**config.mk**
```make
export PLATFORM = ihp-sg13g2
export DESIGN_NAME = tm_mul_scheduler
export DESIGN_NICKNAME = d
export VERILOG_FILES = /design/src/rtl/tm_mul_scheduler.sv
export SDC_FILE = /design/constraint.sdc
export NUM_CORES = 1
export LEC_CHECK = 0
export BUFFER_PORTS_ARGS = -buffer_cell sg13g2_buf_2
export CAP_MARGIN = 40
export CORE_MARGIN = 24
export CORE_UTILIZATION = 50
export CTS_CLUSTER_DIAMETER = 40
export DETAILED_ROUTE_END_ITERATION = 12
export HOLD_SLACK_MARGIN = 0.1
export PLACE_DENSITY = 0.78
export REMOVE_ABC_BUFFERS = 1
export SLEW_MARGIN = 10
export SYNTH_ARGS = -nofsm -noshare
export SYNTH_HDL_FRONTEND = slang
export SYNTH_SLANG_ARGS = --single-unit
```
**constraint.sdc**
```tcl
create_clock -name clk -period 1.1 [get_ports clk]
set_input_delay 0.22 -clock clk [delete_from_list [all_inputs] [get_ports clk]]
set_output_delay 0.22 -clock clk [all_outputs]
set_load 0.01 [all_outputs]
```
**src/rtl/tm_mul_scheduler.sv**
```systemverilog
// Round-robin front end that time-shares one external combinational multiplier
// among N_REQ requesters, with a credit-guarded in-order result FIFO.
module tm_mul_scheduler #(
    parameter int N_REQ      = 4,
    parameter int W          = 8,
    parameter int LAT        = 1,
    parameter int FIFO_DEPTH = 4,
    localparam int IDW       = (N_REQ > 1) ? $clog2(N_REQ) : 1
) (
    input  logic                 clk,
    input  logic                 rst_n,
    input  logic [N_REQ-1:0]     req_valid,
    output logic [N_REQ-1:0]     req_ready,
    input  logic [N_REQ*W-1:0]   req_a,
    input  logic [N_REQ*W-1:0]   req_b,
    output logic [W-1:0]         mul_a,
    output logic [W-1:0]         mul_b,
    input  logic [2*W-1:0]       mul_p,
    output logic                 rsp_valid,
    input  logic                 rsp_ready,
    output logic [2*W-1:0]       rsp_data,
    output logic [IDW-1:0]       rsp_id,
    output logic                 busy,
    output logic [15:0]          op_count
);
    localparam int AW = $clog2(FIFO_DEPTH);
    localparam int CW = AW + 1;
    localparam int PW = 2 * W;

    logic [IDW-1:0] r_rr;
    logic [W-1:0]   r_mul_a, r_mul_b;
    logic [LAT-1:0] r_tok_v;
    logic [IDW-1:0] r_tok_id [LAT];
    logic [PW-1:0]  r_mem_d  [FIFO_DEPTH];
    logic [IDW-1:0] r_mem_id [FIFO_DEPTH];
    logic [AW-1:0]  r_wr, r_rd;
    logic [CW-1:0]  r_fifo_cnt;
    logic           r_rsp_valid;
    logic [PW-1:0]  r_rsp_data;
    logic [IDW-1:0] r_rsp_id;
    logic [15:0]    r_op_cnt;

    logic [CW-1:0]    w_inflight;
    logic             w_issue_ok, w_found, w_accept, w_push, w_pop, w_head_from_push;
    logic [IDW-1:0]   w_grant, w_push_id, w_head_id;
    logic [N_REQ-1:0] w_ready;
    logic [PW-1:0]    w_push_d, w_head_d;
    logic [CW-1:0]    w_cnt_nxt;
    logic [AW-1:0]    w_rd_nxt;

    always_comb begin
        w_inflight = '0;
        for (int unsigned s = 0; s < LAT; s++)
            w_inflight = w_inflight + CW'(r_tok_v[s]);
    end

    // Credit counts everything already accepted and not yet popped; registered terms only.
    assign w_issue_ok = ({1'b0, r_fifo_cnt} + {1'b0, w_inflight}) < (CW+1)'(FIFO_DEPTH);

    always_comb begin : p_arb
        logic [IDW:0] sum;
        sum     = '0;
        w_found = 1'b0;
        w_grant = '0;
        for (int unsigned off = 0; off < N_REQ; off++) begin
            sum = {1'b0, r_rr} + (IDW+1)'(off);
            if (sum >= (IDW+1)'(N_REQ))
                sum = sum - (IDW+1)'(N_REQ);
            if (!w_found && req_valid[sum[IDW-1:0]]) begin
                w_found = 1'b1;
                w_grant = sum[IDW-1:0];
            end
        end
    end

    assign w_accept = w_found & w_issue_ok & rst_n;

    always_comb begin
        w_ready = '0;
        if (w_accept)
            w_ready[w_grant] = 1'b1;
    end

    assign w_push    = r_tok_v[LAT-1];
    assign w_push_id = r_tok_id[LAT-1];

    if (LAT == 1) begin : g_lat1
        assign w_push_d = mul_p;
    end else begin : g_latn
        logic [PW-1:0] r_d [LAT-1];   // r_d[j] holds the product of pipeline stage j+2

        always_ff @(posedge clk or negedge rst_n) begin
            if (!rst_n) begin
                for (int unsigned j = 0; j < LAT - 1; j++)
                    r_d[j] <= '0;
            end else begin
                r_d[0] <= mul_p;
                for (int unsigned j = 1; j < LAT - 1; j++)
                    r_d[j] <= r_d[j-1];
            end
        end

        assign w_push_d = r_d[LAT-2];
    end

    assign w_pop     = r_rsp_valid & rsp_ready;
    assign w_rd_nxt  = r_rd + AW'(w_pop);
    assign w_cnt_nxt = r_fifo_cnt + CW'(w_push) - CW'(w_pop);
    // An entry pushed into a FIFO that is empty after this pop becomes the head directly.
    assign w_head_from_push = w_push && ((r_fifo_cnt - CW'(w_pop)) == '0);
    assign w_head_d  = w_head_from_push ? w_push_d  : r_mem_d[w_rd_nxt];
    assign w_head_id = w_head_from_push ? w_push_id : r_mem_id[w_rd_nxt];

    always_ff @(posedge clk or negedge rst_n) begin
        if (!rst_n) begin
            r_rr        <= '0;
            r_mul_a     <= '0;
            r_mul_b     <= '0;
            r_op_cnt    <= '0;
            r_tok_v     <= '0;
            for (int unsigned s = 0; s < LAT; s++)
                r_tok_id[s] <= '0;
            for (int unsigned e = 0; e < FIFO_DEPTH; e++) begin
                r_mem_d[e]  <= '0;
                r_mem_id[e] <= '0;
            end
            r_wr        <= '0;
            r_rd        <= '0;
            r_fifo_cnt  <= '0;
            r_rsp_valid <= 1'b0;
            r_rsp_data  <= '0;
            r_rsp_id    <= '0;
        end else begin
            if (w_accept) begin
                r_mul_a <= req_a[w_grant*W +: W];
                r_mul_b <= req_b[w_grant*W +: W];
                r_rr    <= (w_grant == IDW'(N_REQ - 1)) ? '0 : w_grant + 1'b1;
                if (r_op_cnt != 16'hFFFF)
                    r_op_cnt <= r_op_cnt + 16'd1;
            end

            r_tok_v[0]  <= w_accept;
            r_tok_id[0] <= w_grant;
            for (int unsigned s = 1; s < LAT; s++) begin
                r_tok_v[s]  <= r_tok_v[s-1];
                r_tok_id[s] <= r_tok_id[s-1];
            end

            if (w_push) begin
                r_mem_d[r_wr]  <= w_push_d;
                r_mem_id[r_wr] <= w_push_id;
                r_wr           <= r_wr + 1'b1;
            end
            r_rd        <= w_rd_nxt;
            r_fifo_cnt  <= w_cnt_nxt;
            r_rsp_valid <= (w_cnt_nxt != '0);
            if (w_cnt_nxt != '0) begin
                r_rsp_data <= w_head_d;
                r_rsp_id   <= w_head_id;
            end
        end
    end

    assign req_ready = w_ready;
    assign mul_a     = r_mul_a;
    assign mul_b     = r_mul_b;
    assign rsp_valid = r_rsp_valid;
    assign rsp_data  = r_rsp_data;
    assign rsp_id    = r_rsp_id;
    assign busy      = (w_inflight != '0) | (r_fifo_cnt != '0);
    assign op_count  = r_op_cnt;

endmodule

```
**ihp-sg13g2_excerpts/config.mk**
```make
# Some lines of ihp-sg13g2/config.mk
# The design's config.mk overrides what is set with ?=.
export DONT_USE_CELLS += \
sg13g2_lgcp_1 \
sg13g2_sighold \
sg13g2_slgcp_1 \
sg13g2_dfrbp_2
export CORE_MARGIN ?= 17.5
export PLACE_DENSITY ?= 0.65
export MIN_ROUTING_LAYER    ?= Metal2
export MAX_ROUTING_LAYER    ?= Metal5
```
**ihp-sg13g2_excerpts/tech.lef**
```lef
# Some lines of ihp-sg13g2/lef/sg13g2_tech.lef
LAYER Metal1
  TYPE ROUTING ;
  DIRECTION HORIZONTAL ;
  PITCH 0.42 ;
  WIDTH 0.16 ;
END Metal1
LAYER Metal2
  TYPE ROUTING ;
  DIRECTION VERTICAL ;
  PITCH 0.48 ;
  WIDTH 0.20 ;
END Metal2
LAYER Metal3
  TYPE ROUTING ;
  DIRECTION HORIZONTAL ;
  PITCH 0.42 ;
  WIDTH 0.20 ;
END Metal3
LAYER Metal4
  TYPE ROUTING ;
  DIRECTION VERTICAL ;
  PITCH 0.48 ;
  WIDTH 0.20 ;
END Metal4
LAYER Metal5
  TYPE ROUTING ;
  DIRECTION HORIZONTAL ;
  PITCH 0.42 ;
  WIDTH 0.20 ;
END Metal5
# Some lines of ihp-sg13g2/lef/sg13g2_stdcell.lef
SITE CoreSite
  CLASS CORE ;
  SIZE 0.48 BY 3.78 ;
END CoreSite
```
**ihp-sg13g2_excerpts/setRC.tcl**
```tcl
# Some lines of ihp-sg13g2/setRC.tcl
# Resistance in kohm and capacitance in pF, per um of wire. Final timing uses extracted values instead.
set_layer_rc -layer Metal2 -resistance 2.53519E-03 -capacitance 1.69121E-04
set_layer_rc -layer Metal3 -resistance 1.54329E-03 -capacitance 1.82832E-04
set_layer_rc -layer Metal4 -resistance 6.31424E-04 -capacitance 1.66454E-04
set_layer_rc -layer Metal5 -resistance 6.84051E-04 -capacitance 8.57431E-05
set_wire_rc -signal -resistance 2.07259E-03 -capacitance 1.73072E-04
set_wire_rc -clock -resistance 2.48603E-03 -capacitance 1.44812E-04
```
**ihp-sg13g2_excerpts/cells.lib**
```liberty
/* An excerpt, not the whole library; the values are those that the flow read. It holds, for a
   selection of cell families, the type with the most total area after synthesis of the first run.
   Some cells of the worst setup path after synthesis of the first run are included. Delay tables
   are given for some arcs of that path. Of an arc's conditions, only those that set its delay on
   the path are kept. Other cells, attributes and tables are omitted. */
/* ihp-sg13g2/lib/sg13g2_stdcell_typ_1p20V_25C.lib */
library (sg13g2_stdcell_typ_1p20V_25C) {
  delay_model : table_lookup;
  capacitive_load_unit (1,pf);
  leakage_power_unit : "1pW";
  time_unit : "1ns";
  voltage_unit : "1V";
  nom_temperature : 25;
  nom_voltage : 1.2;
  operating_conditions (sg13g2_stdcell_typ_1p20V_25C) {
    process : 1;
    temperature : 25;
    voltage : 1.2;
  }
  lu_table_template (TIMING_DELAY_7x7ds1) {
    variable_1 : input_net_transition;
    variable_2 : total_output_net_capacitance;
  }
  cell (sg13g2_a221oi_1) {
    area : 14.5152;
    pin (Y) {
      direction : "output";
      function : "!((A1*A2)+(B1*B2)+C1)";
      timing () {
        related_pin : "A2";
        timing_sense : negative_unate;
        timing_type : combinational;
        when : "(A1 * B1 * !B2 * !C1)";
        cell_rise (TIMING_DELAY_7x7ds1) {
          index_1 ("0.0186, 0.0966, 0.174, 0.3294, 0.6408, 1.263, 2.5074");
          index_2 ("0.001, 0.0234, 0.039, 0.0648, 0.108, 0.18, 0.3");
          values ( \
            "0.118621, 0.318279, 0.455509, 0.682144, 1.06126, 1.69295, 2.74547", \
            "0.148888, 0.349803, 0.48724, 0.714417, 1.09371, 1.72585, 2.77782", \
            "0.16945, 0.373222, 0.510878, 0.738071, 1.11769, 1.74922, 2.80309", \
            "0.200227, 0.415539, 0.554807, 0.782205, 1.16219, 1.79458, 2.84683", \
            "0.241427, 0.486626, 0.633852, 0.867223, 1.24912, 1.88153, 2.93511", \
            "0.2868, 0.592015, 0.759565, 1.01333, 1.41199, 2.05194, 3.10514", \
            "0.339234, 0.742133, 0.949066, 1.24206, 1.68704, 2.36914, 3.44898" \
          );
        }
      }
    }
    pin (A1) {
      direction : "input";
      capacitance : 0.00296655;
    }
    pin (A2) {
      direction : "input";
      capacitance : 0.00300247;
    }
    pin (B1) {
      direction : "input";
      capacitance : 0.00292453;
    }
    pin (B2) {
      direction : "input";
      capacitance : 0.00302059;
    }
    pin (C1) {
      direction : "input";
      capacitance : 0.0028559;
    }
  }
  cell (sg13g2_dfrbpq_1) {
    area : 48.9888;
    cell_leakage_power : 510.516;
    pin (Q) {
      direction : "output";
      function : "IQ";
    }
    pin (CLK) {
      direction : "input";
      capacitance : 0.00276968;
    }
    pin (D) {
      direction : "input";
      capacitance : 0.00141962;
    }
    pin (RESET_B) {
      direction : "input";
      capacitance : 0.00508666;
    }
    ff (IQ,IQN) {
      clear : "RESET_B'";
      clocked_on : "CLK";
      next_state : "D";
    }
  }
  cell (sg13g2_mux2_1) {
    area : 18.144;
    cell_leakage_power : 246.339;
    pin (X) {
      direction : "output";
      function : "(!S*A0)+(S*A1)";
    }
    pin (A0) {
      direction : "input";
      capacitance : 0.00278055;
    }
    pin (A1) {
      direction : "input";
      capacitance : 0.00288461;
    }
    pin (S) {
      direction : "input";
      capacitance : 0.00505031;
    }
  }
  cell (sg13g2_mux4_1) {
    area : 38.1024;
    pin (X) {
      direction : "output";
      function : "(A0*(!S0*!S1))+(A1*(S0*!S1))+(A2*(!S0*S1))+(A3*(S0*S1))";
      timing () {
        related_pin : "S0";
        timing_sense : negative_unate;
        timing_type : combinational;
        when : "(A2 * !A3 * S1)";
        cell_fall (TIMING_DELAY_7x7ds1) {
          index_1 ("0.0186, 0.0966, 0.174, 0.3294, 0.6408, 1.263, 2.5074");
          index_2 ("0.001, 0.0234, 0.039, 0.0648, 0.108, 0.18, 0.3");
          values ( \
            "0.194835, 0.275779, 0.316005, 0.376246, 0.473544, 0.633285, 0.898353", \
            "0.234428, 0.315231, 0.355565, 0.416041, 0.513167, 0.672991, 0.938279", \
            "0.259685, 0.3404, 0.380296, 0.440952, 0.538142, 0.697789, 0.963171", \
            "0.296848, 0.377372, 0.417106, 0.477745, 0.574825, 0.734406, 0.999884", \
            "0.352369, 0.433161, 0.472763, 0.533236, 0.630368, 0.789764, 1.05485", \
            "0.432988, 0.514317, 0.554269, 0.61458, 0.711835, 0.871289, 1.13639", \
            "0.545097, 0.628162, 0.66899, 0.729649, 0.827378, 0.987331, 1.25271" \
          );
        }
      }
    }
    pin (A0) {
      direction : "input";
      capacitance : 0.0027824;
    }
    pin (A1) {
      direction : "input";
      capacitance : 0.00275974;
    }
    pin (A2) {
      direction : "input";
      capacitance : 0.00278105;
    }
    pin (A3) {
      direction : "input";
      capacitance : 0.00284281;
    }
    pin (S0) {
      direction : "input";
      capacitance : 0.00824878;
    }
    pin (S1) {
      direction : "input";
      capacitance : 0.00501805;
    }
  }
  cell (sg13g2_xnor2_1) {
    area : 14.5152;
    cell_leakage_power : 194.767;
    pin (Y) {
      direction : "output";
      function : "!(A^B)";
    }
    pin (A) {
      direction : "input";
      capacitance : 0.00562179;
    }
    pin (B) {
      direction : "input";
      capacitance : 0.00508831;
    }
  }
}
```
# Yosys cells after proc, flatten, opt, wreduce, memory -nomap -nowiden
# Cells that the tools add are included.
[word_totals]
regBits = 135
inputBits = 87
[op_classes]
add_sub_neg = 15
magnitude_cmp = 14
eq_ne = 2
shift = 2
mux = 38
bitwise_logic = 6
reduce_logical = 13
[ops]
columns = ["cell", "n"]
rows = [
  ["$bwmux W64", 1],
  ["$mux W16", 4],
  ["$shiftx A32 B6 Y8", 2],
  ["$bmux W16 S2", 1],
  ["$demux W16 S2", 1],
  ["$mux W2", 13],
  ["$add A16 B1 Y16 const B", 1],
  ["$ne A16 B16 Y1 const B", 1],
  ["$ge A3 B3 Y1 const B", 5],
  ["$lt A2 B3 Y1 const B", 5],
  ["$mux W1", 9],
  ["$bmux W1 S2", 4],
  ["$bwmux W8", 1],
  ["$sub A2 B1 Y2 const B", 4],
  ["$add A2 B2 Y3 const B", 2],
  ["$logic_and A1 B1 Y1", 6],
  ["$not A2 Y3", 2],
  ["$reduce_bool A3 Y1", 2],
  ["$sub A3 B1 Y3", 2],
  ["$add A2 B1 Y2 const B", 2],
  ["$add A3 B1 Y4", 1],
  ["$bmux W2 S2", 1],
  ["$demux W2 S2", 1],
  ["$lt A4 B3 Y1 const B", 1],
  ["14 further kinds", 18],
]

# Longest topological paths before layout
# Gate-level depths: netlist of the first run.
[logic_depth]
word_depth = 19
ltp_mapped = 8
depth_no_buf = 6

# Worst setup path before layout of the first run
# OpenSTA, ideal clock, no wires.
[synth_timing]
path_type = "register to register"
startpoint = "reg r_rr[1]"
endpoint = "reg r_mul_a[0] (netlist: mul_a[0])"
arrival_ns = 1.091
setup_slack_ns = -0.113
path_stages_with_launch = 8
cell_sequence = "dfrbpq_1 > nor2b_2 > a21o_1 > a221oi_1 > buf_4 > buf_16 > mux4_1 > mux2_1"
[synth_between]
elab_chain_len = 16
word_cells_on_any_way = 40
[synth_rtl]
columns = ["element", "line", "rtl"]
rows = [
  ["from (decl)", "30", "logic [IDW-1:0] r_rr;"],
  ["from (signal assigned)", "137", "r_rr <= (w_grant == IDW'(N_REQ - 1)) ? '0 : w_grant + 1'b1;"],
  ["branches (longest 16 deep; another with $add A2 B1 Y3)", "n/a", ""],
  ["to (signal assigned)", "135", "r_mul_a <= req_a[w_grant*W +: W];"],
  ["to (decl)", "31", "logic [W-1:0] r_mul_a, r_mul_b;"],
]
# Parallel ways; which one is timed is not known. The select of a mux whose other input is x is not followed.
# A chain may end at the register's enable or synchronous reset.

# Worst setup path in the final report of the first run
[layout_timing]
startpoint = "reg r_rr[1]"
endpoint = "out req_ready[0]"
[layout_between]
elab_chain_len = 19
word_cells_on_any_way = 45
[layout_rtl]
columns = ["element", "line", "rtl"]
rows = [
  ["branches (longest 18 deep; another with $add A2 B1 Y3)", "n/a", ""],
  ["$mux W4 *", "80", "if (w_accept)"],
  ["to (decl)", "13", "output logic [N_REQ-1:0] req_ready,"],
]
# Every way passes the cells marked *. The select of a mux whose other input is x is not followed.

# The excerpt's cells in the synthesized netlist of the first run
[synth_cell_usage]
columns = ["cell", "n", "area_um2"]
rows = [
  ["dfrbpq_1", 135, 6613.5],
  ["mux2_1", 128, 2322.4],
  ["mux4_1", 34, 1295.5],
  ["xnor2_1", 14, 203.2],
  ["a221oi_1", 2, 29.0],
  ["other types (29)", 120, 1279.2],
  ["total", 433, 11742.8],
]

# Worst setup path after synthesis of the first run, arc by arc
# OpenSTA, ideal clock, no wires.
[synth_launch]
path_type = "register to register"
launch_clk_at_ns = 0.0000
[synth_path_arcs]
columns = ["cell", "arc", "edges", "input_transition_ns", "fanout", "load_pF", "arc_delay_ns", "out_arrival_ns"]
rows = [
  ["dfrbpq_1", "CLK to Q", "rise to fall", 0.0000, 6, 0.0159, 0.1818, 0.1818],
  ["nor2b_2", "B_N to Y", "fall to fall", 0.0572, 2, 0.0052, 0.0938, 0.2756],
  ["a21o_1", "A2 to X", "fall to fall", 0.0270, 1, 0.0030, 0.1096, 0.3852],
  ["a221oi_1", "A2 to Y", "fall to rise", 0.0276, 1, 0.0039, 0.1476, 0.5328],
  ["buf_4", "A to X", "rise to rise", 0.1176, 3, 0.0359, 0.1498, 0.6825],
  ["buf_16", "A to X", "rise to rise", 0.0555, 10, 0.0888, 0.0913, 0.7738],
  ["mux4_1", "S0 to X", "rise to fall", 0.0373, 1, 0.0028, 0.2110, 0.9848],
  ["mux2_1", "A1 to X", "fall to fall", 0.0380, 1, 0.0014, 0.1063, 1.0911],
]
[synth_path_end]
arrival_ns = 1.0911
required_ns = 0.9782
setup_slack_ns = -0.1129

==> run summary, run 1 <==
Of the cells placed in the final design, the portion with a size suffix greater than 1 is 38.24%. Die footprint: 0.04050 mm². TritonCTS created 49 clock buffers. The cell depth of the worst flop-to-flop path is 11, and the via count of the first global-routing pass is 5182.

The tools report the final max-slew violation count as 0. The number of antenna violations at the first check in global routing was 0. For the number of max-fanout violations in the final report, the log shows 1. TritonCTS built the clock tree. Library cell occupying the most area in the post-synthesis netlist: dfrbpq_1. For this run, the register share of the synthesized area comes to 56.32%. The clock root buffer was buf_8. The flow ran to the end, but the final reports show violations. The H-tree was split into 5 levels.

Across the VDD grid, the largest voltage drop is 26.28 mV. The run gives 36860 µm as the first-pass GRT wire length. Dividing total power by cell area gives a power density of 1544 mW/mm². For this configuration, the core starts out at a cell density of 52.02%. From bottom edge to top edge, the die measures 201.3 µm.

The via-per-instance ratio works out to 6.033. Relative to the synthesized area, the layout overhead comes to 37.84%. The post-CTS clock slew at the launch and capture registers of the worst setup and hold paths came out at 0.02 ns. Setup repair after global routing could not meet its margin everywhere. The logs give 0 for the number of diodes and 193 for the initial DRC count.

STA classifies the critical path endpoint as an output port. Number of optimization iterations in the first detailed-route pass: 4. Sorting the synthesized cells by area gives the leading types as dfrbpq_1, mux2_1, mux4_1. The placer's final routability congestion estimate was 0.6023; the number of placement rows was 39.

Total global routing track utilization: 8.060%. The analysis attributes to cell leakage a power of 572.9 nW. After technology mapping, the gate count stands at 433. The run gives 4591 as the via total after detailed routing.

The run gives 1 as the synthesis warning total. The fraction of post-synthesis cell area in the top cell type by area came out at 56.32%. The clock reaches the later pin of the worst-skew pair after 0.37 ns.

The final critical path time including I/O delays and setup came out at 1.603 ns. The net count of the finished layout is 843. The run gives 0.006632 mm² as the sequential cell area in the final layout. The total routed wirelength was 24590 µm; the portion of the clock cycle consumed by the worst path in the final layout was 145.7%. The number of max-cap violations is 0.

Static timing analysis puts the maximum clock frequency at 623.7 MHz. The largest driver fanout on the critical path is 8. The average cell area after synthesis is 27.12 µm².

The critical setup path kind is reg2out. The die width was 201.3 µm; the largest net degree at the start of global routing was 17. The count of filler cells inserted in the layout came out at 873. The number of ports placed on the die boundary was 143; the count of cell types in the netlist was 34.

For the hold violation count in the final report, the log shows 0. After floorplanning, the core was sized to cover 0.02257 mm². In the final layout, the multi-input gates occupy 0.004725 mm². Counting instances, the worst hold path has a depth of 3.

STA puts the critical path data required time at 0.88 ns. The routed length per instance was 32.31 µm; the signal arrival time at the worst endpoint was 1.38 ns. The worst setup path is launched from a register. In this run the critical register-to-register path is launched from r_rr[1]. After detailed routing, the number of remaining DRC violations is 0. The synthesized design contains 135 register bits. The endpoint identified for the worst register-to-register timing path is mul_b[7].

In this run the cell area of the synthesized design comes to 0.01174 mm². Clock skew on the completed layout was measured at 0.006541 ns. The path class of the lowest-slack min-delay path was in2reg. The final reports fail on fanout limit, setup timing. For the placement-stage cell area, the log shows 0.01369 mm².

The clock net in this run drives a total of 135 sinks. Port buffering added 142 buffers. HPWL after detailed placement: 17620 µm.

The final setup violation count was 46. In this run the most critical hold path is launched from req_b[21]. The tools report the final standard cell area without fillers as 0.01619 mm². The tools report the number of tap instances as 0.

At the pin with the least slew margin, the transition time is 0.2461 ns. For the final standard cell utilization of the core, the log shows 71.71%. The post-placement worst setup slack is -0.2574 ns. The worst-case hold path end point is mul_b[5]. Largest buffer count on any clock path: 3. The worst register-to-register path has a setup slack of -0.44 ns. The remaining antenna violation count after routing is 0, and the aggregate global routing overflow is 0.

In this run the tightest slew margin relative to its limit is 90.19%. For the final worst-path setup slack, the log shows -0.5032 ns.
[layout make-up]
cell class,count,area share [%]
multi-input combinational,260,29.19
timing repair buffer,300,19.91
clock inverter,7,0.2354
inverter,10,0.4035
clock buffer,49,9.293
sequential,135,40.97
[flip-flops by register name, indices dropped and copies added, names as in the netlist]
register and flops:
mul_a 8, mul_b 8, op_count 16, r_fifo_cnt 3, r_mem_d 64, r_mem_id 8, r_rd 2, r_rr 2
r_tok_id 2, r_tok_v 1, r_wr 2, rsp_data 16, rsp_id 2, rsp_valid 1
[worst max-delay path, cell delays in order, from the launching register on]
cell and delay (ns):
dfrbpq_2 0.19, nor2b_2 0.09, a21o_1 0.11, a221oi_1 0.17
buf_2 0.14, buf_2 0.09, buf_8 0.09, nor2_2 0.04
buf_2 0.08
[placed cells by master (no fill, tap or decap), drive strengths merged]
cell type / count
mux4: 34
a21o: 2
mux2: 128
nor2b: 5
xnor2: 14
or4: 1
nor3: 3
a21oi: 4
or2: 4
nor4: 2
o21ai: 5
nand2: 12
buf: 333
inv: 17
nand4: 6
and2: 3
nand3: 11
nand2b: 5
dlygate4sd3: 16
dfrbpq: 135
xor2: 5
a221oi: 2
nor2: 11
and4: 1
nand3b: 2
[what timing repair did]
item | in CTS | in global routing
gates resized for setup | 35 | 44
endpoints found under the hold margin | 64 | 0
cloned | 0 | 0
endpoints found under the setup margin | 43 | 59
setup buffers | 26 | 17
pin swaps | 12 | 22
hold buffers | 16 | 0
[kinds of logic after synthesis]
group,synth area share [%]
and+or+nand+nor,5.331
xor gates and xnor gates,2.349
DFF,56.32
muxes,30.81
AOI/OAI and AO/OA,1.205
buffers and inverters,3.986
[power breakdown]
part | switching, mW | internal [mW]
combinational | 2.75 | 5.39
sequential | 0.821 | 9.90
clock | 1.80 | 4.32
total | 5.37 | 19.6
[metal layers]
metal | part of all wire (%) | track usage, % | wire (µm)
Metal5 | 0.094 | 0 | 23
Metal4 | 1.3 | 0 | 328
Metal3 | 47 | 13.80 | 11500
Metal2 | 52 | 18.96 | 12740
[cell usage after synthesis (all sizes together)]
cell / count
and2: 3
nor2b: 5
xnor2: 14
a21oi: 4
nor2: 11
mux4: 34
o21ai: 5
nor4: 2
inv: 10
nand3: 11
or4: 1
xor2: 5
buf: 28
nand4: 6
a21o: 2
or2: 4
mux2: 128
a221oi: 2
and4: 1
nand2: 12
dfrbpq: 135
nand3b: 2
nor3: 3
nand2b: 5
[worst max-delay path by stage]
stage / slack, ns / endpoint / cells past startpoint / startpoint
3_5_place_dp: -0.26 / mul_b[7] / 8 / req_valid[3]
5_1_grt: -0.59 / req_ready[0] / 8 / r_rr[1]
3_3_place_gp: -0.22 / rsp_id[1] / 9 / rsp_ready
6_report: -0.50 / req_ready[0] / 8 / r_rr[1]
4_1_cts: -0.52 / req_ready[2] / 8 / r_rr[1]
2_1_floorplan: -1.36 / mul_a[0] / 5 / r_rr[1]
[per-stage QoR]
stage               hold WS (ns)  power, mW  TNS (ns)  std cells
floorplan                 0.2845      15.54    -74.57        405
global placement          0.2842      17.75    -9.857        653
detailed placement        0.2900      18.00    -12.43        653
CTS                       0.1794      24.68    -7.692        750
global route              0.1852      26.03    -12.90        761
finish                    0.1981      24.99    -9.325        761
Note: power is estimated with default switching activity, not from simulation.
==> inputs of run 2 (changes only) <==
--- a/config.mk
+++ b/config.mk
@@ -11,10 +11,10 @@
 export CORE_UTILIZATION = 50
 export CTS_CLUSTER_DIAMETER = 40
 export DETAILED_ROUTE_END_ITERATION = 12
+export GPL_TIMING_DRIVEN = 0
 export HOLD_SLACK_MARGIN = 0.1
 export PLACE_DENSITY = 0.78
 export REMOVE_ABC_BUFFERS = 1
-export SLEW_MARGIN = 10
 export SYNTH_ARGS = -nofsm -noshare
 export SYNTH_HDL_FRONTEND = slang
 export SYNTH_SLANG_ARGS = --single-unit
==> run 2 against run 1 <==
The run still ends with fanout limit, setup timing unresolved. Largest cell class unchanged. Sequential power hardly changed. Design area is 1.1% higher. Combinational power is 11% higher. Wire length is 5.6% higher. Critical path depth is 1 higher. Via count is 1.2% higher. Sequential cell count stayed put. Clock power hardly changed. Count of clock-buffer cells in the layout stayed put.
==> run summary, run 2 (synthesis results as in run 1) <==
Maximum clock rate: 608.7 MHz. After layout, the worst path uses 149.4% of the clock period. The wire length on Metal4 is 406 µm, and the share of total power in the clock network is 23.5%.

Once layout is complete, the cells apart from fillers number 743. The largest driver fanout on the critical path works out to 5. For the largest net degree at the start of global routing, the log shows 17. The critical path is of the reg2out type. The detailed router finished its first iteration with 266 violations. Counting flops per register, the top entry is r_mem_d. Port buffering added 142 buffers.

The checks that failed: fanout limit, setup timing. Via total after detailed routing: 4645. The clock root buffer was buf_8.

The proportion of layout cells with a drive suffix above 1 was 38.36%; the number of tap instances was 0. After floorplanning, the core was sized to cover 0.02257 mm². Final setup violation count: 57. No sink is reached through more buffers than the 3 on the longest clock path. The switching share of power was 21.73%. The detail route stage leaves a number of antenna-violating nets equal to 0.

The clock reaches the later pin of the worst-skew pair after 0.37 ns. The register with the most flip-flops in the layout has 64 of them. For the peak ir drop on the vdd network, the log shows 23.31 mV. The total global routing track utilization is 8.404%, and the CTS buffer count is 49. Setup repair after global routing could not meet its margin everywhere. Summed over all layers, the global routing overflow is 0.

Summed over all nets, the switching power comes to 5.640 mW. For the pin with the worst max-slew slack, the measured transition is 0.2969 ns. In the layout the commonest cells are buf_2, mux2_1, dfrbpq_1.

The power density over cell area is 1586 mW/mm², and the required time of the worst setup path is 0.88 ns. Number of max-fanout violations in the final report: 1. The static leakage was 578.2 nW. The congestion estimate from routability-driven global placement came to 0.6171. The share of total power dissipated in sequential elements is 41.7%. The Metal2 wire length was 13290 µm. The overall die height is 201.3 µm.

After the last flow step, the layout net total stands at 825. Path class of the lowest-slack min-delay path: in2reg. Combinational logic is responsible for 34.8% of the overall power.

The run gives 37640 µm as the first-pass GRT wire length. STA classifies the critical path endpoint as an output port. Number of antenna violations at the first check in global routing: 0. For the length of routed Metal3 wiring, the log shows 12260 µm. The number of remaining DRC errors was 0; the total routed wirelength was 25960 µm. The logs give 5124 for the via count of the first global-routing pass and 4 for the number of optimization iterations in the first detailed-route pass. Data arrives at the worst endpoint at 1.42 ns. For this design, the sink count on the clock tree is 135. For the count of H-tree levels built during CTS, the log shows 5. HPWL after detailed placement: 17880 µm. The remaining max-slew budget at the tightest pin is 88.16%, and the growth of design area from synthesis to finish is 39.34%. The tool flagged a number of max-cap violations equal to 0. In the routed layout, each cell is associated on average with a via count of 6.252. After layout, the minimum clock period comes to 1.643 ns.

The routed length per instance works out to 34.94 µm. During I/O placement, the number of pins put on the boundary was 143. The initial standard-cell utilization of the core was 52.02%.

TritonCTS built the clock tree. Measured along the x axis, the die boundary spans 201.3 µm. The final worst-path setup slack came out at -0.5430 ns. The number of diodes is 0, and the count of placed standard cells including taps is 606. The final max-slew violation count is 0.

For the largest clock skew in the final design, the log shows 0.006156 ns. The die footprint is 0.04050 mm². The run finished, with violations left.

The hold violation count in the final report came out at 0. Leaving out fill and tap cells, the most frequent cell in the layout is buf_2. The tools report the number of placement rows as 39. Cells fill 72.49% of the core in the end. Element type at the critical path start: a register. The internal power came out at 20.31 mW. Clock-pin slew was measured on the worst setup and hold paths at 0.03 ns.
-- run 2: final cells by class --
type	instances	area [µm²]
Clock buffer	49	1504
Clock inverter	7	38.10
Fill cell	813	6211
Inverter	10	67.13
Multi-Input combinational cell	260	4707
Sequential cell	135	6637
Timing Repair Buffer	282	3409
-- run 2: power groups by stage --
stage | Clock (mW) | Sequential [mW] | Combinational (mW)
2_1_floorplan | 0 | 10.7 | 4.87
3_3_place_gp | 0 | 10.7 | 6.10
3_5_place_dp | 0 | 10.8 | 6.78
4_1_cts | 6.14 | 10.8 | 8.43
5_1_grt | 6.39 | 11.0 | 9.54
6_report | 6.11 | 10.8 | 9.02
-- run 2: final timing paths --
kind,startpoint,to,slack (ns),cells after the start
worst max-delay path,r_rr[0],req_ready[2],-0.54,9
worst min-delay path,req_b[17],mul_b[1],0.20,3
worst max register to register,r_rr[1],mul_a[7],-0.43,10
worst min register to register,op_count[9],op_count[9],0.28,1
max in group asynchronous,rst_n,r_mem_d[52],0.41,4
min in group asynchronous,rst_n,op_count[3],0.26,2
-- run 2: stage by stage --
step / hold WS [ns] / area (µm²) / TNS, ns / setup slack [ns] / power (mW)
2_1_floorplan: 0.2845 / 11330 / -74.57 / -1.355 / 15.54
3_3_place_gp: 0.2826 / 12620 / -289.49 / -2.120 / 16.76
6_report: 0.1965 / 16360 / -12.05 / -0.5430 / 25.95
5_1_grt: 0.1785 / 16360 / -15.81 / -0.6426 / 26.92
4_1_cts: 0.1766 / 15880 / -9.725 / -0.4938 / 25.36
3_5_place_dp: 0.2887 / 13050 / -56.12 / -1.118 / 17.55
-- run 2: per-layer routing --
metal / global-route usage, % / part of all wire, %
Metal5: 0 / 0
Metal4: 0.03316 / 1.6
Metal3: 14.28 / 47
Metal2: 19.88 / 51
-- run 2: critical path, stage by stage, from the launching register on --
cell,delay [ns]
dfrbpq_2,0.20
nor2_1,0.11
or2_1,0.11
a221oi_1,0.08
buf_2,0.13
buf_8,0.09
buf_16,0.07
nand2b_1,0.10
nor2_1,0.08
buf_2,0.10
-- run 2: what timing repair did --
action	CTS	global route
pin swaps	17	17
endpoints found under the hold margin	63	0
endpoints found under the setup margin	125	75
gates resized for setup	115	44
setup buffers	42	27
hold buffers	16	0
==> inputs of run 3 (changes only) <==
--- a/config.mk
+++ b/config.mk
@@ -5,15 +5,17 @@
 export SDC_FILE = /design/constraint.sdc
 export NUM_CORES = 1
 export LEC_CHECK = 0
+export ABC_AREA = 1
 export BUFFER_PORTS_ARGS = -buffer_cell sg13g2_buf_2
 export CAP_MARGIN = 40
 export CORE_MARGIN = 24
-export CORE_UTILIZATION = 50
+export CORE_UTILIZATION = 51
 export CTS_CLUSTER_DIAMETER = 40
 export DETAILED_ROUTE_END_ITERATION = 12
 export GPL_TIMING_DRIVEN = 0
 export HOLD_SLACK_MARGIN = 0.1
-export PLACE_DENSITY = 0.78
+export MAX_ROUTING_LAYER = Metal4
+export PLACE_DENSITY = 0.79
 export REMOVE_ABC_BUFFERS = 1
 export SYNTH_ARGS = -nofsm -noshare
 export SYNTH_HDL_FRONTEND = slang
==> run 3 against run 2 <==
The flow still finishes with violations (fanout limit, setup timing). Via count is 47% higher. Highest routed layer unchanged. Largest power group is now combinational logic. Critical endpoint is now req_ready[3]. Hold slack worse by 0.079 ns. Sequential share of layout area is 2.8 points lower.
==> run summary, run 3 <==
The number of max-cap violations is 0, and the largest clock skew in the final design is 0.01510 ns. Clock-pin slew was measured on the worst setup and hold paths at 0.03 ns. The tools report the number of clock sinks as 135.

The biggest cell delay along the critical path was 0.21 ns. The mapped netlist covers 0.01254 mm². The average cell area after synthesis was 15.47 µm²; the total routed wirelength was 32140 µm.

Clock tree synthesis selected as its root buffer the cell buf_8. For the post-placement worst setup slack, the log shows -1.674 ns. Input and output buffers added on the ports amount to 142.

Derived from the worst setup path, the maximum achievable clock frequency is 483.5 MHz. The worst setup path is captured at an output port. The worst hold path passes through 3 cells. The die width is 204.8 µm. The logs give 0 for the final max-slew violation count and 0.04196 mm² for the die footprint. The net count reported at finish was 1232; the via total after detailed routing was 6834. Setup repair after global routing could not meet its margin everywhere. The most repeated library cell on the critical path was nor2_2.

The register with the most flip-flops in the layout has 64 of them. Along the worst path, the maximum fanout reaches 4. The final critical path time including I/O delays and setup was 2.068 ns.

Metal2 wire length: 16520 µm. The run gives 1 as the synthesis warning total. The total global routing track utilization is 13.82%, and the fraction of post-synthesis cell area in the top cell type by area is 52.72%. In the layout the commonest cells are buf_2, nand2_1, dfrbpq_1. Measured against its own limit, the worst slew margin works out to 90.22%. Sequential elements use 52.72% of the synthesized area.

Via count of the first global-routing pass: 6904. For this run, design rule violations remaining after detail routing come to 0. The largest individual stage delay along the critical path comes from the cell dfrbpq_2. The number of tap instances was 0. Of the available clock period, the critical path in the final layout requires 188.0%. Final standard cell utilization of the core: 74.20%.

The count of filler cells inserted in the layout was 953. Register with the highest flop count: r_mem_d. Summed over all nets, wire length on Metal3 after detailed routing comes to 14340 µm. After detailed routing, the average wire length per cell comes to 27.94 µm.

Once the floorplan was initialized, standard cells occupied 53.02% of the core. The power density over cell area was 1651 mW/mm²; the number of ports placed on the die boundary was 143. For the worst setup path, the data required time is 0.88 ns.

After the first detailed-routing iteration, the DRC count stood at 447. VDD sags by at most 30.66 mV. In this run the static leakage power is 557.7 nW.

The longest clock path from root to sink contains 3 buffers. The count of cell types in the netlist is 23. The wire length on Metal4 is 1278 µm.

The checks that failed: fanout limit, setup timing. The path class of the lowest-slack min-delay path is in2reg. The run gives 17 as the largest net degree at the start of global routing. The commonest cells after synthesis are nand2_1, dfrbpq_1, o21ai_1. The flow ran to the end, but the final reports show violations. For the HPWL after detailed placement, the log shows 21160 µm.

The number of antenna violations at the first check in global routing was 0. The most common cell in the synthesized netlist is nand2_1. The final standard cell area without fillers is 0.01756 mm², and the number of diodes is 0. The first-pass GRT wire length came out at 48230 µm. After synthesis, the cell types taking the most area are dfrbpq_1, nand2_1, o21ai_1.

The final setup violation count was 61; the synthesized instance count was 811. In this run the remaining antenna-violating nets after routing total 0. The library cell used most frequently in the layout, excluding fill and tap cells, is buf_2. The number of cells on the worst reg-to-reg path is 18. Number of placement rows: 40.

At the pin with the least slew margin, the transition time is 0.2453 ns. Summed over all instances, the cell type with the most area after synthesis is dfrbpq_1. The core region area is 0.02366 mm², and the via-per-instance ratio is 5.943.

In this run, synthesis produced a sequential element count of 135. The post-route netlist has 31.57% of its cells at a drive strength greater than 1. Leading register cell type out of synthesis: dfrbpq_1.

The overall die height was 204.8 µm. The aggregate global routing overflow is 0, and the number of optimization iterations in the first detailed-route pass is 4. The number of clock buffers added by TritonCTS is 49. In this run the number of H-tree levels came out at 5. Final worst-path setup slack: -0.9681 ns. The element type at the critical path start is a register. TritonCTS built the clock tree.

Data on the critical path arrives at its endpoint at 1.85 ns. The number of max-fanout violations in the final report was 1; the final total negative setup slack was -29.19 ns. For the hold violation count in the final report, the log shows 0. Clock latency on the worst-skew pair, taken at its later pin, is 0.37 ns. The placement-stage cell area was 0.01413 mm²; the growth of design area from synthesis to finish was 39.95%. The critical path is of the reg2out type. The tools report the placer's final routability congestion estimate as 0.7414. Walking the worst path, the cells encountered are xnor2_1 > inv_1 > nand2_2 > nand2_2 > buf_1 > nor2_2 > nand2b_1 > nand2b_1 > buf_2 > buf_8 > nor2_2 > buf_8 > buf_16 > inv_8 > nor2_2 > buf_2.
[run 3: cell count changes after synthesis, sizes merged, moves of 5 or more]
cell	delta
nor2	+44
nand4	-5
nor2b	+16
buf	+24
o21ai	+113
nor3	+8
nand3	+51
inv	+57
mux2	-92
nand2	+169
mux4	-34
a21oi	+45
[run 3: per-stage QoR]
step                      hold WS, ns  instances  power (mW)
final                          0.1175       1150       28.99
after global routing           0.1127       1150       30.40
after CTS                      0.1044       1131       27.57
after detailed placement       0.2816       1000       18.67
after global placement         0.2772        901       17.50
after floorplan                0.2676        759       15.69
[run 3: logic make-up after synthesis]
group / Yosys count / share of synthesized area (%)
xor gates and xnor gates: 16 / 1.851
DFF: 135 / 52.72
and+or+nand+nor: 338 / 21.91
muxes: 36 / 5.207
AOI/OAI and AO/OA: 167 / 12.08
buffers and inverters: 119 / 6.234
[run 3: final cells by class]
type | instances | area, µm² | area share [%]
clock inverter | 7 | 38.10 | 0.2170
inverter | 67 | 397.4 | 2.263
sequential | 135 | 6630 | 37.76
clock buffer | 49 | 1504 | 8.568
multi-input combinational | 557 | 5382 | 30.65
timing repair buffer | 335 | 3605 | 20.54
[run 3: critical path: cells and delay by family (launching register included)]
| kind | cells | cell delay (ns) |
|---|---|---|
| AND/OR/NAND/NOR | 7 | 0.48 |
| flip-flops | 1 | 0.21 |
| buffers and inverters | 8 | 0.64 |
| XOR/XNOR | 1 | 0.15 |
[run 3: path summary, 6_finish.rpt]
check / start / endpoint / slack (ns)
worst max-delay path: r_rr[0] / req_ready[3] / -0.97
worst min-delay path: mul_p[10] / r_mem_d[26] / 0.12
worst max register to register: r_rr[0] / mul_a[1] / -0.78
worst min register to register: r_mem_d[19] / r_mem_d[19] / 0.29
max in group asynchronous: rst_n / op_count[11] / 0.23
min in group asynchronous: rst_n / r_tok_id[1] / 0.23
[run 3: what timing repair did]
action | 4_1_cts | 5_1_grt
pin swaps | 26 | 39
endpoints found under the setup margin | 91 | 77
resized for setup | 156 | 71
hold buffers | 15 | 0
hold endpoints to repair | 49 | 0
setup buffers | 78 | 41
[run 3: layer usage]
layer | track usage (%) | up-vias | share of wire (%)
Metal1 | - | 3446 | -
Metal2 | 24.67 | 3165 | 51
Metal3 | 15.88 | 223 | 45
Metal4 | 0.3463 | 0 | 4.0
Metal5 | - | - | 0
[run 3: power by group]
group / internal, mW / total (mW) / switching (mW)
registers: 9.88 / 10.7 / 0.792
clock network: 4.33 / 6.16 / 1.83
logic: 6.22 / 12.2 / 5.94
total: 20.4 / 29.0 / 8.56
